===== src/rtl/payload_engine_ctrl.sv =====
// rtl/payload_engine_ctrl.sv - packet payload sequencer for a bank of sticky-match engines
//
// Purpose: accepts a byte stream framed by s_sop/s_eop, clears the engines at
// packet start, broadcasts each payload byte to the engines, runs a few flush
// cycles so sticky end states settle, then reports the captured match vector
// and payload length through a valid/ready result port.
//
// Ports:
//   clk, rst                  rising-edge clock, synchronous active-high reset
//   s_data/s_valid/s_sop/s_eop/s_ready   payload byte stream in
//   eng_char/eng_char_vld     registered byte broadcast to the class decoders
//   eng_en, eng_sod           engine state-register enable and clear
//   eng_match                 sticky end-state outputs of the engines
//   res_valid/res_ready       result handshake
//   res_match/res_any/res_len captured result
//   drop_cnt                  stray beats discarded while idle (saturating)

module payload_engine_ctrl #(
  parameter int NUM_ENG   = 8,
  parameter int FLUSH_CYC = 2
) (
  input  logic               clk,
  input  logic               rst,
  input  logic [7:0]         s_data,
  input  logic               s_valid,
  input  logic               s_sop,
  input  logic               s_eop,
  output logic               s_ready,
  output logic [7:0]         eng_char,
  output logic               eng_char_vld,
  output logic               eng_en,
  output logic               eng_sod,
  input  logic [NUM_ENG-1:0] eng_match,
  output logic               res_valid,
  input  logic               res_ready,
  output logic [NUM_ENG-1:0] res_match,
  output logic               res_any,
  output logic [15:0]        res_len,
  output logic [15:0]        drop_cnt
);

  typedef enum logic [2:0] {
    ST_IDLE,
    ST_CLEAR,
    ST_SCAN,
    ST_FLUSH,
    ST_REPORT
  } state_t;

  state_t             state_q, state_d;
  logic [3:0]         flush_cnt_q, flush_cnt_d;
  logic [15:0]        len_q, len_d;
  logic [15:0]        drop_cnt_q, drop_cnt_d;
  logic [7:0]         eng_char_q, eng_char_d;
  logic               eng_char_vld_q, eng_char_vld_d;
  logic               eng_en_q, eng_en_d;
  logic               eng_sod_q, eng_sod_d;
  logic               res_valid_q, res_valid_d;
  logic [NUM_ENG-1:0] res_match_q, res_match_d;
  logic               res_any_q, res_any_d;
  logic [15:0]        res_len_q, res_len_d;
  logic               s_ready_int;

  // A sop beat in IDLE is held off (not accepted); it is consumed in SCAN.
  assign s_ready_int = ((state_q == ST_IDLE) && s_valid && !s_sop) ||
                       (state_q == ST_SCAN);

  always_comb begin
    state_d        = state_q;
    flush_cnt_d    = flush_cnt_q;
    len_d          = len_q;
    drop_cnt_d     = drop_cnt_q;
    eng_char_d     = eng_char_q;
    eng_char_vld_d = 1'b0;
    eng_en_d       = 1'b0;
    eng_sod_d      = 1'b0;
    res_valid_d    = res_valid_q;
    res_match_d    = res_match_q;
    res_any_d      = res_any_q;
    res_len_d      = res_len_q;

    case (state_q)
      ST_IDLE: begin
        if (s_valid) begin
          if (s_sop) begin
            state_d   = ST_CLEAR;
            eng_sod_d = 1'b1;
          end else if (drop_cnt_q != 16'hFFFF) begin
            drop_cnt_d = drop_cnt_q + 16'd1;
          end
        end
      end
      ST_CLEAR: begin
        len_d   = 16'd0;
        state_d = ST_SCAN;
      end
      ST_SCAN: begin
        // Any s_sop seen here is just payload; only s_eop matters.
        if (s_valid) begin
          eng_char_d     = s_data;
          eng_char_vld_d = 1'b1;
          eng_en_d       = 1'b1;
          if (len_q != 16'hFFFF) begin
            len_d = len_q + 16'd1;
          end
          if (s_eop) begin
            state_d     = ST_FLUSH;
            flush_cnt_d = 4'd0;
          end
        end
      end
      ST_FLUSH: begin
        // eng_* are registered, so the flush enables appear one cycle after
        // the FLUSH state cycles that request them.
        eng_en_d = 1'b1;
        if (flush_cnt_q == 4'(FLUSH_CYC - 1)) begin
          state_d     = ST_REPORT;
          res_valid_d = 1'b1;
          res_match_d = eng_match;
          res_any_d   = |eng_match;
          res_len_d   = len_q;
        end else begin
          flush_cnt_d = flush_cnt_q + 4'd1;
        end
      end
      ST_REPORT: begin
        if (res_ready) begin
          state_d     = ST_IDLE;
          res_valid_d = 1'b0;
        end
      end
      default: begin
        state_d = ST_IDLE;
      end
    endcase
  end

  always_ff @(posedge clk) begin
    if (rst) begin
      state_q        <= ST_IDLE;
      flush_cnt_q    <= 4'd0;
      len_q          <= 16'd0;
      drop_cnt_q     <= 16'd0;
      eng_char_q     <= 8'd0;
      eng_char_vld_q <= 1'b0;
      eng_en_q       <= 1'b0;
      eng_sod_q      <= 1'b0;
      res_valid_q    <= 1'b0;
      res_match_q    <= '0;
      res_any_q      <= 1'b0;
      res_len_q      <= 16'd0;
    end else begin
      state_q        <= state_d;
      flush_cnt_q    <= flush_cnt_d;
      len_q          <= len_d;
      drop_cnt_q     <= drop_cnt_d;
      eng_char_q     <= eng_char_d;
      eng_char_vld_q <= eng_char_vld_d;
      eng_en_q       <= eng_en_d;
      eng_sod_q      <= eng_sod_d;
      res_valid_q    <= res_valid_d;
      res_match_q    <= res_match_d;
      res_any_q      <= res_any_d;
      res_len_q      <= res_len_d;
    end
  end

  // Control outputs follow rst immediately so the engines are held cleared
  // and idle for the whole reset interval, including the cycle before the
  // first reset edge; eng_sod_q itself resets low so it drops as rst drops.
  assign s_ready      = s_ready_int && !rst;
  assign eng_sod      = eng_sod_q || rst;
  assign eng_en       = eng_en_q && !rst;
  assign eng_char_vld = eng_char_vld_q && !rst;
  assign res_valid    = res_valid_q && !rst;
  assign eng_char     = eng_char_q;
  assign res_match    = res_match_q;
  assign res_any      = res_any_q;
  assign res_len      = res_len_q;
  assign drop_cnt     = drop_cnt_q;

endmodule


===== config.mk =====
export PLATFORM = ihp-sg13g2
export DESIGN_NAME = payload_engine_ctrl
export DESIGN_NICKNAME = d
export VERILOG_FILES = /design/src/rtl/payload_engine_ctrl.sv
export SDC_FILE = /design/constraint.sdc
export NUM_CORES = 1
export LEC_CHECK = 0
export ABC_AREA = 1
export BUFFER_PORTS_ARGS = -buffer_cell sg13g2_buf_2
export CAP_MARGIN = 5
export CORE_ASPECT_RATIO = 1.1
export CORE_MARGIN = 20
export CORE_UTILIZATION = 35
export CTS_BUF_LIST = sg13g2_buf_16
export CTS_CLUSTER_DIAMETER = 40
export DETAILED_ROUTE_END_ITERATION = 10
export GPL_ROUTABILITY_DRIVEN = 0
export PLACE_DENSITY = 0.66
export SYNTH_ARGS = -nofsm -noshare
export SYNTH_HDL_FRONTEND = slang
export SYNTH_SLANG_ARGS = --single-unit

===== constraint.sdc =====
create_clock -name clk -period 2.3 [get_ports clk]
set_clock_uncertainty 0.15 [all_clocks]
set_input_delay 0.345 -clock clk [delete_from_list [all_inputs] [get_ports clk]]
set_output_delay 0.345 -clock clk [all_outputs]
set_load 0.05 [all_outputs]

==> results_dict.tcl, run 1 <==
set metrics [dict create \
    worst_skew_pair.late_latency_ns 0.21 \
    worst-slew-pin-transition_ns 0.311 \
    grt_use_metal2_pct 15.1 \
    tap_cells 0 \
    yosys_warnings 1 \
    syn-cell-area_sq_um 6800 \
    syn_avg_cell_area_sq_um 15.3 \
    holdBufCountCts 0 \
    instances_no_fill 626 \
    final_core_utilization_pct 47.7 \
    drt_pre_antenna_iters 4 \
    critical_path_top_delay_cell "dfrbpq_1" \
    placement_rows 37 \
    setup_violations 0 \
    nNetsFinal 646 \
    dr_wl_metal3_um 5740 \
    antenna_found_initial 0 \
    switchingPower_mw 0.712 \
    grt_first_pass_wirelength_um 21100 \
    via_per_inst 5.34 \
    path_delay_family "simple AND/OR/NAND/NOR gates" \
    drc_marker_count_from_the_first_detailed_route_iteration 147 \
    place.port_buffers 75 \
    ant_nets 0 \
    post_cts_setup_buffers 0 \
    finalCritPeriodShare_pct 91.3 \
    post_synth_inst_count 444 \
    crit_required_ns 2.24 \
    reg2reg_to "len_q[2]" \
    min_delay_worst_endpoint "res_len[11]" \
    diodes_inserted 0 \
    holdPathStages 2 \
    htreeDepth 4 \
    power.static_leakage_nw 647 \
    irDropWorstVdd_v 0.00380 \
    start_util_pct 36.7 \
    seq_area_frac_synth_pct 54.8 \
    numClockSinks 76 \
    p_int_mw 3.08 \
    cts_buffer_count 17 \
    design.core.area_sq_um 18500 \
    ctsLongestPathBuffers 2 \
    timing.slew.headroom_pct 87.6 \
    route.layer.metal2.wl_um 7020 \
    route.detailed.wl_per_inst_um 20.9 \
    slowest_delay_ns 0.23 \
    final_max_slew_viol_count 0 \
    dpl.cell_count 605 \
    global_route.usage.metal3_pct 8.86 \
    die_width_um 173 \
    metal4_wirelength_um 306 \
    highest_attainable_clock_frequency_ghz 0.476 \
    ff2ff_setup_slack_ns 0.20 \
    layout.cells.most_common_list "76 x dfrbpq_1, 76 x tiehi, 76 x buf_2" \
    post_cts_resize_count 0 \
    yosys.cell_types.count 27 \
    place_hpwl_um 10500 \
    die_h_um 186 \
    start_kind "register" \
    power.switching_fraction_pct 18.8 \
    gr-usage-all-layers_pct 5.78 \
    clock_tree.root_cell "buf_16" \
    io_pins 76 \
    final_period_minus_worst_setup_slack_ns 2.10 \
    cp_data_arrival_time_ns 2.04 \
    tritoncts "built" \
    ff2ff_path_depth 12 \
    first_global_vias 3406 \
    globalRoute.busiestLayer "Metal2" \
    critical_path.reg2reg.startpoint "len_q[1]" \
    cp_buf_inv_count 2 \
    crit_type "reg -> reg" \
    cellPowerDensity_nw_per_um2 429 \
    final_layout_size_suffix_gt1_share_pct 18.1 \
    failed_checks "max-fanout violations" \
    seqPwrFrac_pct 51.1 \
    run_status "finished, violations left" \
    crit_path_frequent_cell "nor3_2" \
    grt_util_metal4_pct 0 \
    cts.clk_slew.worst_paths_ns 0.02 \
    crit_fanout 8 \
    grt_start_max_net_pins 17 \
    hold_class "reg -> reg" \
    max-cap-violations 0 \
    final_hold_viol_count 0 \
    route.final.wire_length_um 13100 \
    rsz_0062_raised_after_global_routing "no" \
    syn_to_final_growth_pct 30.1 \
    postSynthRegisterBits 76 \
    globalRouteOverflowTotal 0 \
    cp-end-kind "register" \
    design.die.area_sq_um 32200 \
    detail_route.drc_violations 0 \
    comb_power_share_pct 9.5 \
    drv_fanout 1 \
    setup-tns-final_ns 0 \
    hold_start "res_len[11]" \
    dr_total_vias 3343 \
    cp_cell_sequence "nand2_2, nor3_2, nand4_1, nor3_2, nand4_1, nor3_2, nand3_1, buf_1, buf_1, nand3_1, nand2_1, nor2_1" \
    pwr-share-clk_pct 39.4 \
]
layout make-up:
| class | instances | area [sq um] |
|---|---|---|
| clock buffers | 17 | 771 |
| fillers | 1117 | 9680 |
| repair buffers | 105 | 900 |
| multi-input cells | 282 | 2510 |
| tie cells | 76 | 552 |
| flip-flops and latches | 76 | 3720 |
| inverters | 66 | 368 |
| clock inverters | 4 | 21.8 |
cells in the mapped netlist:
cell type   n  share of area, %
xor2_1      1              0.21
a21o_1      1              0.19
nor2b_1     8               1.1
o21ai_1    41               5.5
nand2b_1    6              0.80
nor4_1      5              0.80
buf_4       2              0.43
inv_4       1              0.16
inv_2       2              0.21
a221oi_1    4              0.85
nor3_2      3              0.72
nand2_1    42               4.5
nand3_1    28               3.7
nor2_1     47               5.0
a21oi_2     2              0.43
buf_1      16               1.7
inv_1      63               5.0
tiehi       1              0.11
and3_1      2              0.37
nor2_2      9               1.4
nand2_2     3              0.48
a21oi_1    53               7.1
nand4_1     6              0.96
nor3_1     20               2.7
buf_16      1              0.67
dfrbpq_1   76                55
and2_1      1              0.13
metrics by stage:
stage               hold WS, ns  setup WS (ns)  power [mW]  instance area (sq um)
floorplan                 0.128          0.532        2.22                   7340
global placement          0.126          0.329        2.30                   8050
detailed placement        0.129          0.253        2.31                   8050
CTS                       0.126          0.236        3.82                   8850
global route              0.117         0.0539        3.92                   8850
finish                    0.133          0.201        3.79                   8850
flip-flops by register name (all words and copies together), names as in the netlist, 3 cells and up:
name	cells
res_match	8
len_q	16
flush_cnt_q	4
res_len	16
drop_cnt	16
eng_char	8
state_q	3
worst min-delay path: stages (launching register included):
cell	delay (ns)
dfrbpq_1	0.17
inv_1	0.03
a21oi_1	0.05
per-layer routing:
layer   part of all wire, %  vias up
Metal1                    -     1806
Metal2                   54     1482
Metal5                 0.13        -
Metal3                   44       53
Metal4                  2.3        2
worst max-delay path by stage:
stage,startpoint,endpoint,slack [ns],cells past startpoint
3_3_place_gp,state_q[2],len_q[7],0.33,12
3_5_place_dp,len_q[1],len_q[2],0.25,12
4_1_cts,len_q[1],len_q[2],0.24,12
2_1_floorplan,drop_cnt[0],drop_cnt[13],0.53,10
6_report,len_q[1],len_q[2],0.20,12
5_1_grt,len_q[1],len_q[0],0.05,12
power groups by stage:
stage | clock (mW) | sequential [mW] | combinational [mW]
global placement | 0 | 1.95 | 0.345
detailed placement | 0 | 1.95 | 0.355
floorplan | 0 | 1.97 | 0.250
CTS | 1.52 | 1.94 | 0.358
finish | 1.49 | 1.94 | 0.359
global route | 1.58 | 1.95 | 0.399
cell families (layout without fill, tap and decap cells):
| kind of cell | Yosys count | count (layout) | synth area share [%] |
|---|---|---|---|
| and+or+nand+nor | 180 | 180 | 22.7 |
| buffers and inverters | 85 | 192 | 8.22 |
| other | 1 | 76 | 0.107 |
| AOI/OAI and AO/OA | 101 | 101 | 14.0 |
| xor gates and xnor gates | 1 | 1 | 0.214 |
| DFF | 76 | 76 | 54.8 |
No activity file was read; power rests on OpenSTA's default activity.
==> run 2: changes to the inputs <==
--- a/config.mk
+++ b/config.mk
@@ -5,7 +5,6 @@
 export SDC_FILE = /design/constraint.sdc
 export NUM_CORES = 1
 export LEC_CHECK = 0
-export ABC_AREA = 1
 export BUFFER_PORTS_ARGS = -buffer_cell sg13g2_buf_2
 export CAP_MARGIN = 5
 export CORE_ASPECT_RATIO = 1.1
==> results_dict.tcl, run 2 <==
set metrics [dict create \
    run_status "finished, violations left" \
    failed_checks "max-fanout violations" \
    tritoncts "built" \
    final_max_slew_viol_count 0 \
    critical_path_top_delay_cell "dfrbpq_1" \
    final_hold_viol_count 0 \
    dr_total_vias 3272 \
    yosys_warnings 1 \
    finalCritPeriodShare_pct 74.1 \
    diodes_inserted 0 \
    die_h_um 188 \
    netlist.area_leader.share_pct 53.7 \
    dpl.cell_count 579 \
    instances_no_fill 600 \
    synth_area_leaders "dfrbpq_1 54%, a21oi_1 8.0%, nand2_1 7.9%" \
    ctsLongestPathBuffers 2 \
    die_width_um 174 \
    cellPowerDensity_nw_per_um2 384 \
    cell_type_with_the_highest_aggregate_area_in_the_netlist "dfrbpq_1" \
    worst_skew_pair.late_latency_ns 0.21 \
    irDropWorstVdd_v 0.00516 \
    critical_path.startpoint "state_q[0]" \
    multi_input_area_sq_um 2880 \
    place.port_buffers 75 \
    seq_area_frac_synth_pct 53.7 \
    post_cts_setup_buffers 0 \
    setup-tns-final_ns 0 \
    crit_fanout 7 \
    cp_cell_sequence "buf_1, or2_1, nor3_1, inv_1, a21oi_1, buf_2" \
    critical_path.reg2reg.startpoint "flush_cnt_q[0]" \
    cp-end-kind "output pin" \
    io_pins 76 \
    final_period_minus_worst_setup_slack_ns 1.71 \
    max-cap-violations 0 \
    htreeDepth 4 \
    start_util_pct 36.1 \
    timing.slew.headroom_pct 80.8 \
    detail_route.drc_violations 0 \
    drt_pre_antenna_iters 4 \
    area_used_by_sequential_logic_in_the_layout_sq_um 3720 \
    synthTopCellsByCount "76 x dfrbpq_1, 76 x nand2_1, 61 x a21oi_1" \
    crit_type "reg -> out" \
    clock_tree.root_cell "buf_16" \
    route.detailed.wl_per_inst_um 22.7 \
    hold_start "res_ready" \
    fillers 1158 \
    tap_cells 0 \
    worst-slew-pin-transition_ns 0.482 \
    place_hpwl_um 10700 \
    postSynthRegisterBits 76 \
    syn_avg_cell_area_sq_um 16.3 \
    post_synth_inst_count 426 \
    route.final.wire_length_um 13600 \
    gr-usage-all-layers_pct 5.88 \
    drv_fanout 1 \
    grt_first_pass_wirelength_um 22100 \
    design.die.area_sq_um 32700 \
    start_kind "register" \
    placement_rows 38 \
    final_layout_size_suffix_gt1_share_pct 16.3 \
    drc_marker_count_from_the_first_detailed_route_iteration 98 \
    postSynth.topFlopCell "dfrbpq_1" \
    cts_buffer_count 17 \
    layout.cells.most_common_list "76 x nand2_1, 76 x dfrbpq_1, 76 x tiehi" \
    cts.clk_slew.worst_paths_ns 0.02 \
    highest_attainable_clock_frequency_ghz 0.586 \
    numClockSinks 76 \
    syn_to_final_growth_pct 28.6 \
    cp_data_arrival_time_ns 1.21 \
    rsz_0062_raised_after_global_routing "no" \
    grt_start_max_net_pins 17 \
    first_global_vias 3440 \
    power.static_leakage_nw 687 \
    via_per_inst 5.45 \
    holdBufCountCts 0 \
    nNetsFinal 620 \
    crit_required_ns 1.80 \
    yosys.cell_types.count 31 \
    hold_class "in -> reg" \
    antenna_found_initial 0 \
    globalRouteOverflowTotal 0 \
    slowest_delay_ns 0.20 \
    design.core.area_sq_um 19200 \
    ant_nets 0 \
    syn-cell-area_sq_um 6940 \
    setup_violations 0 \
    post_cts_resize_count 0 \
]
run 2: cell types whose count changed after synthesis, sizes merged, moves of 18 or more:
cell / before / now
nor2: 56 / 34
nand3: 28 / 10
nand2: 45 / 76
inv: 66 / 14
o21ai: 41 / 17
run 2: critical path, delay by kind of cell, from the launching register on:
kind / cells / cell delay [ns]
AOI/OAI and AO/OA: 1 / 0.08
buffers and inverters: 3 / 0.37
and+or+nand+nor: 2 / 0.35
DFF: 1 / 0.20
run 2: worst paths after layout:
kind | end | cells past startpoint | slack [ns]
setup reg to reg | res_len[9] | 6 | 0.64
setup / recovery | s_ready | 6 | 0.59
hold reg to reg | res_match[6] | 2 | 0.15
hold / removal | res_valid_q | 2 | 0.14
run 2: stage by stage:
stage               worst slack [ns]  power (mW)  cell area, sq um  hold slack, ns  utilization, %
floorplan                      0.723        1.90              7480           0.123               -
global placement               0.660        1.93              8130           0.134            42.3
detailed placement             0.637        1.93              8130           0.140            42.3
CTS                            0.581        3.45              8920           0.121            46.4
global route                   0.494        3.52              8920           0.122            46.4
finish                         0.595        3.42              8920           0.138            46.4
run 2: cell families (layout without fill, tap and decap cells):
family | count (synthesis) | count (layout) | synth area share (%)
xor+xnor | 12 | 12 | 2.51
buf+inv | 41 | 140 | 4.71
compound gates | 89 | 89 | 12.3
mux | 1 | 1 | 0.262
flops | 76 | 76 | 53.7
simple gates | 206 | 206 | 26.5
other cells | 1 | 76 | 0.105
run 2: per-layer routing:
metal,routed length [um],vias up,part of all wire [%],global-route usage (%)
Metal4,220,0,1.6,0.0683
Metal1,-,1787,-,-
Metal5,0,-,0,0
Metal2,7830,1444,58,15.3
Metal3,5560,41,41,8.88
run 2: cell type report:
type                       instances  area share (%)
clock inverter                     4           0.244
tie                               76            6.18
multi-input combinational        308            32.3
timing repair buffer             105            10.1
inverter                          14           0.854
clock buffer                      17            8.64
sequential                        76            41.7
run 2: power breakdown:
group	internal [mW]	switching [mW]
clock	1.07	0.437
combinational	0.0313	0.0764
sequential	1.80	0.00414
total	2.90	0.518
==> run 3: changes to the inputs <==
--- a/config.mk
+++ b/config.mk
@@ -14,7 +14,7 @@
 export CTS_CLUSTER_DIAMETER = 40
 export DETAILED_ROUTE_END_ITERATION = 10
 export GPL_ROUTABILITY_DRIVEN = 0
-export PLACE_DENSITY = 0.66
+export PLACE_DENSITY = 0.68
 export SYNTH_ARGS = -nofsm -noshare
 export SYNTH_HDL_FRONTEND = slang
 export SYNTH_SLANG_ARGS = --single-unit
==> constraint.sdc (replaced) <==
create_clock -name clk -period 1.45 [get_ports clk]
set_clock_uncertainty 0.15 [all_clocks]
set_input_delay 0.2175 -clock clk [delete_from_list [all_inputs] [get_ports clk]]
set_output_delay 0.2175 -clock clk [all_outputs]
set_load 0.05 [all_outputs]
==> results_dict.tcl, run 3 (synthesis gave the netlist of run 2 again) <==
set metrics [dict create \
    run_status "finished, violations left" \
    failed_checks "max-fanout violations" \
    cellPowerDensity_nw_per_um2 590 \
    layout.cells.most_common_list "85 x buf_2, 76 x tiehi, 74 x nand2_1, 74 x dfrbpq_1, 60 x a21oi_1" \
    finalWorstSetupSlack_ns 0.0642 \
    dpl.cell_count 596 \
    antenna_found_initial 0 \
    timing.slew.headroom_pct 90.4 \
    tap_cells 0 \
    hold_start "s_data[4]" \
    io_pins 76 \
    ff2ff_setup_slack_ns 0.08 \
    max-cap-violations 0 \
    die_width_um 174 \
    globalRouteOverflowTotal 0 \
    start_util_pct 36.1 \
    rsz_0062_raised_after_global_routing "yes" \
    ff2ff_path_depth 7 \
    tritoncts "built" \
    critical_path_top_delay_cell "dfrbpq_2" \
    finalCritPeriodShare_pct 95.6 \
    pwr-share-clk_pct 43.7 \
    power.static_leakage_nw 669 \
    crit_type "reg -> out" \
    seqPwrFrac_pct 52.9 \
    critical_path.reg2reg.startpoint "drop_cnt[0]" \
    drv_fanout 1 \
    instances_no_fill 623 \
    min_delay_worst_endpoint "eng_char[4]" \
    final_hold_viol_count 0 \
    start_kind "register" \
    final_max_slew_viol_count 0 \
    irDropWorstVdd_v 0.00970 \
    final_layout_size_suffix_gt1_share_pct 18.9 \
    design.die.area_sq_um 32700 \
    diodes_inserted 0 \
    comb_power_share_pct 3.4 \
    route.final.wire_length_um 13300 \
    fin_worst_hold_slack_ns 0.0314 \
    holdPathStages 3 \
    power.switching_fraction_pct 14.8 \
    die_h_um 188 \
    dr_total_vias 3322 \
    drc_marker_count_from_the_first_detailed_route_iteration 136 \
    crit_required_ns 1.08 \
    worst_skew_pair.late_latency_ns 0.21 \
    cts.clk_slew.worst_paths_ns 0.02 \
    drt_pre_antenna_iters 4 \
    nNetsFinal 643 \
    grt_start_max_net_pins 17 \
    place_hpwl_um 10600 \
    htreeDepth 4 \
    clock_tree.root_cell "buf_16" \
    reg2reg_to "drop_cnt[13]" \
    placement_rows 38 \
    layout_commonest_cell "buf_2" \
    crit_fanout 7 \
    cp_cell_sequence "or2_1, buf_2, nor3_2, inv_1, a21oi_2, buf_8" \
    cp-end-kind "output pin" \
    p_int_mw 4.62 \
    grt_first_pass_wirelength_um 21500 \
    worst-slew-pin-transition_ns 0.240 \
    numClockSinks 76 \
    cts_buffer_count 17 \
    place.port_buffers 75 \
    final_period_minus_worst_setup_slack_ns 1.39 \
    first_global_vias 3358 \
    route.detailed.wl_per_inst_um 21.4 \
    ctsLongestPathBuffers 2 \
    via_per_inst 5.33 \
    dpl_worst_slack_ns 0.0229 \
    detail_route.drc_violations 0 \
    slowest_delay_ns 0.21 \
    fin_total_pwr_mw 5.42 \
    setup_violations 0 \
    syn_to_final_growth_pct 32.6 \
    highest_attainable_clock_frequency_ghz 0.722 \
    gr-usage-all-layers_pct 5.71 \
    hold_class "in -> reg" \
    ant_nets 0 \
    switchingPower_mw 0.805 \
    design.core.area_sq_um 19200 \
    cp_data_arrival_time_ns 1.02 \
]
run 3: changes by cell type in the layout (fill, tap and decap cells not counted), sizes merged:
cell	change
buf	+22
dlygate4sd3	+1
run 3: worst max-delay path by stage:
stage / startpoint / to / slack (ns) / cells past startpoint
after floorplan: drop_cnt[1] / drop_cnt[12] / 0.05 / 6
after global routing: state_q[0] / s_ready / -0.01 / 6
after global placement: s_valid / drop_cnt[6] / 0.07 / 7
after detailed placement: s_valid / drop_cnt[13] / 0.02 / 7
final: state_q[0] / s_ready / 0.06 / 6
after CTS: state_q[0] / s_ready / 0.004 / 6
run 3: power groups by stage:
| stage | Combinational [mW] | Clock, mW | Sequential [mW] |
|---|---|---|---|
| after detailed placement | 0.174 | 0 | 2.89 |
| after floorplan | 0.106 | 0 | 2.90 |
| after global placement | 0.170 | 0 | 2.89 |
| after CTS | 0.180 | 2.42 | 2.87 |
| after global routing | 0.207 | 2.49 | 2.87 |
| final | 0.186 | 2.37 | 2.87 |
run 3: final cells by class:
class	count	area, sq um
clock buffer	17	771
multi-input combinational	308	2900
tie	76	552
inverter	14	76.2
clock inverter	4	21.8
timing repair buffer	128	1150
sequential	76	3730
fill	1167	10000
run 3: stage by stage:
| stage | util [%] | TNS [ns] | cell area, sq um |
|---|---|---|---|
| after floorplan | - | 0 | 7480 |
| after CTS | 47.5 | 0 | 9140 |
| after detailed placement | 43.1 | 0 | 8300 |
| after global placement | 43.1 | 0 | 8300 |
| after global routing | 47.8 | -0.0114 | 9200 |
| final | 47.8 | 0 | 9200 |
run 3: worst max-delay path, delay by kind of cell (launching register included):
| family | cells | cell delay, ns |
|---|---|---|
| buffers and inverters | 3 | 0.27 |
| AND/OR/NAND/NOR | 2 | 0.24 |
| AO/OA/AOI/OAI | 1 | 0.09 |
| flip-flops | 1 | 0.21 |
run 3: what timing repair did:
action / 4_1_cts / 5_1_grt
setup endpoints to repair: 1 / 33
resized for setup: 4 / 9
endpoints found under the hold margin: 1 / 0
pin swaps: 0 / 4
setup buffers: 0 / 5
hold buffers: 1 / 0
run 3: routing by layer:
layer   track usage, %  vias up  routed length [um]
Metal1               -     1829                   -
Metal2            15.4     1450                7830
Metal3            8.29       43                5300
Metal4               0        0                 197
Metal5               0        -                   0
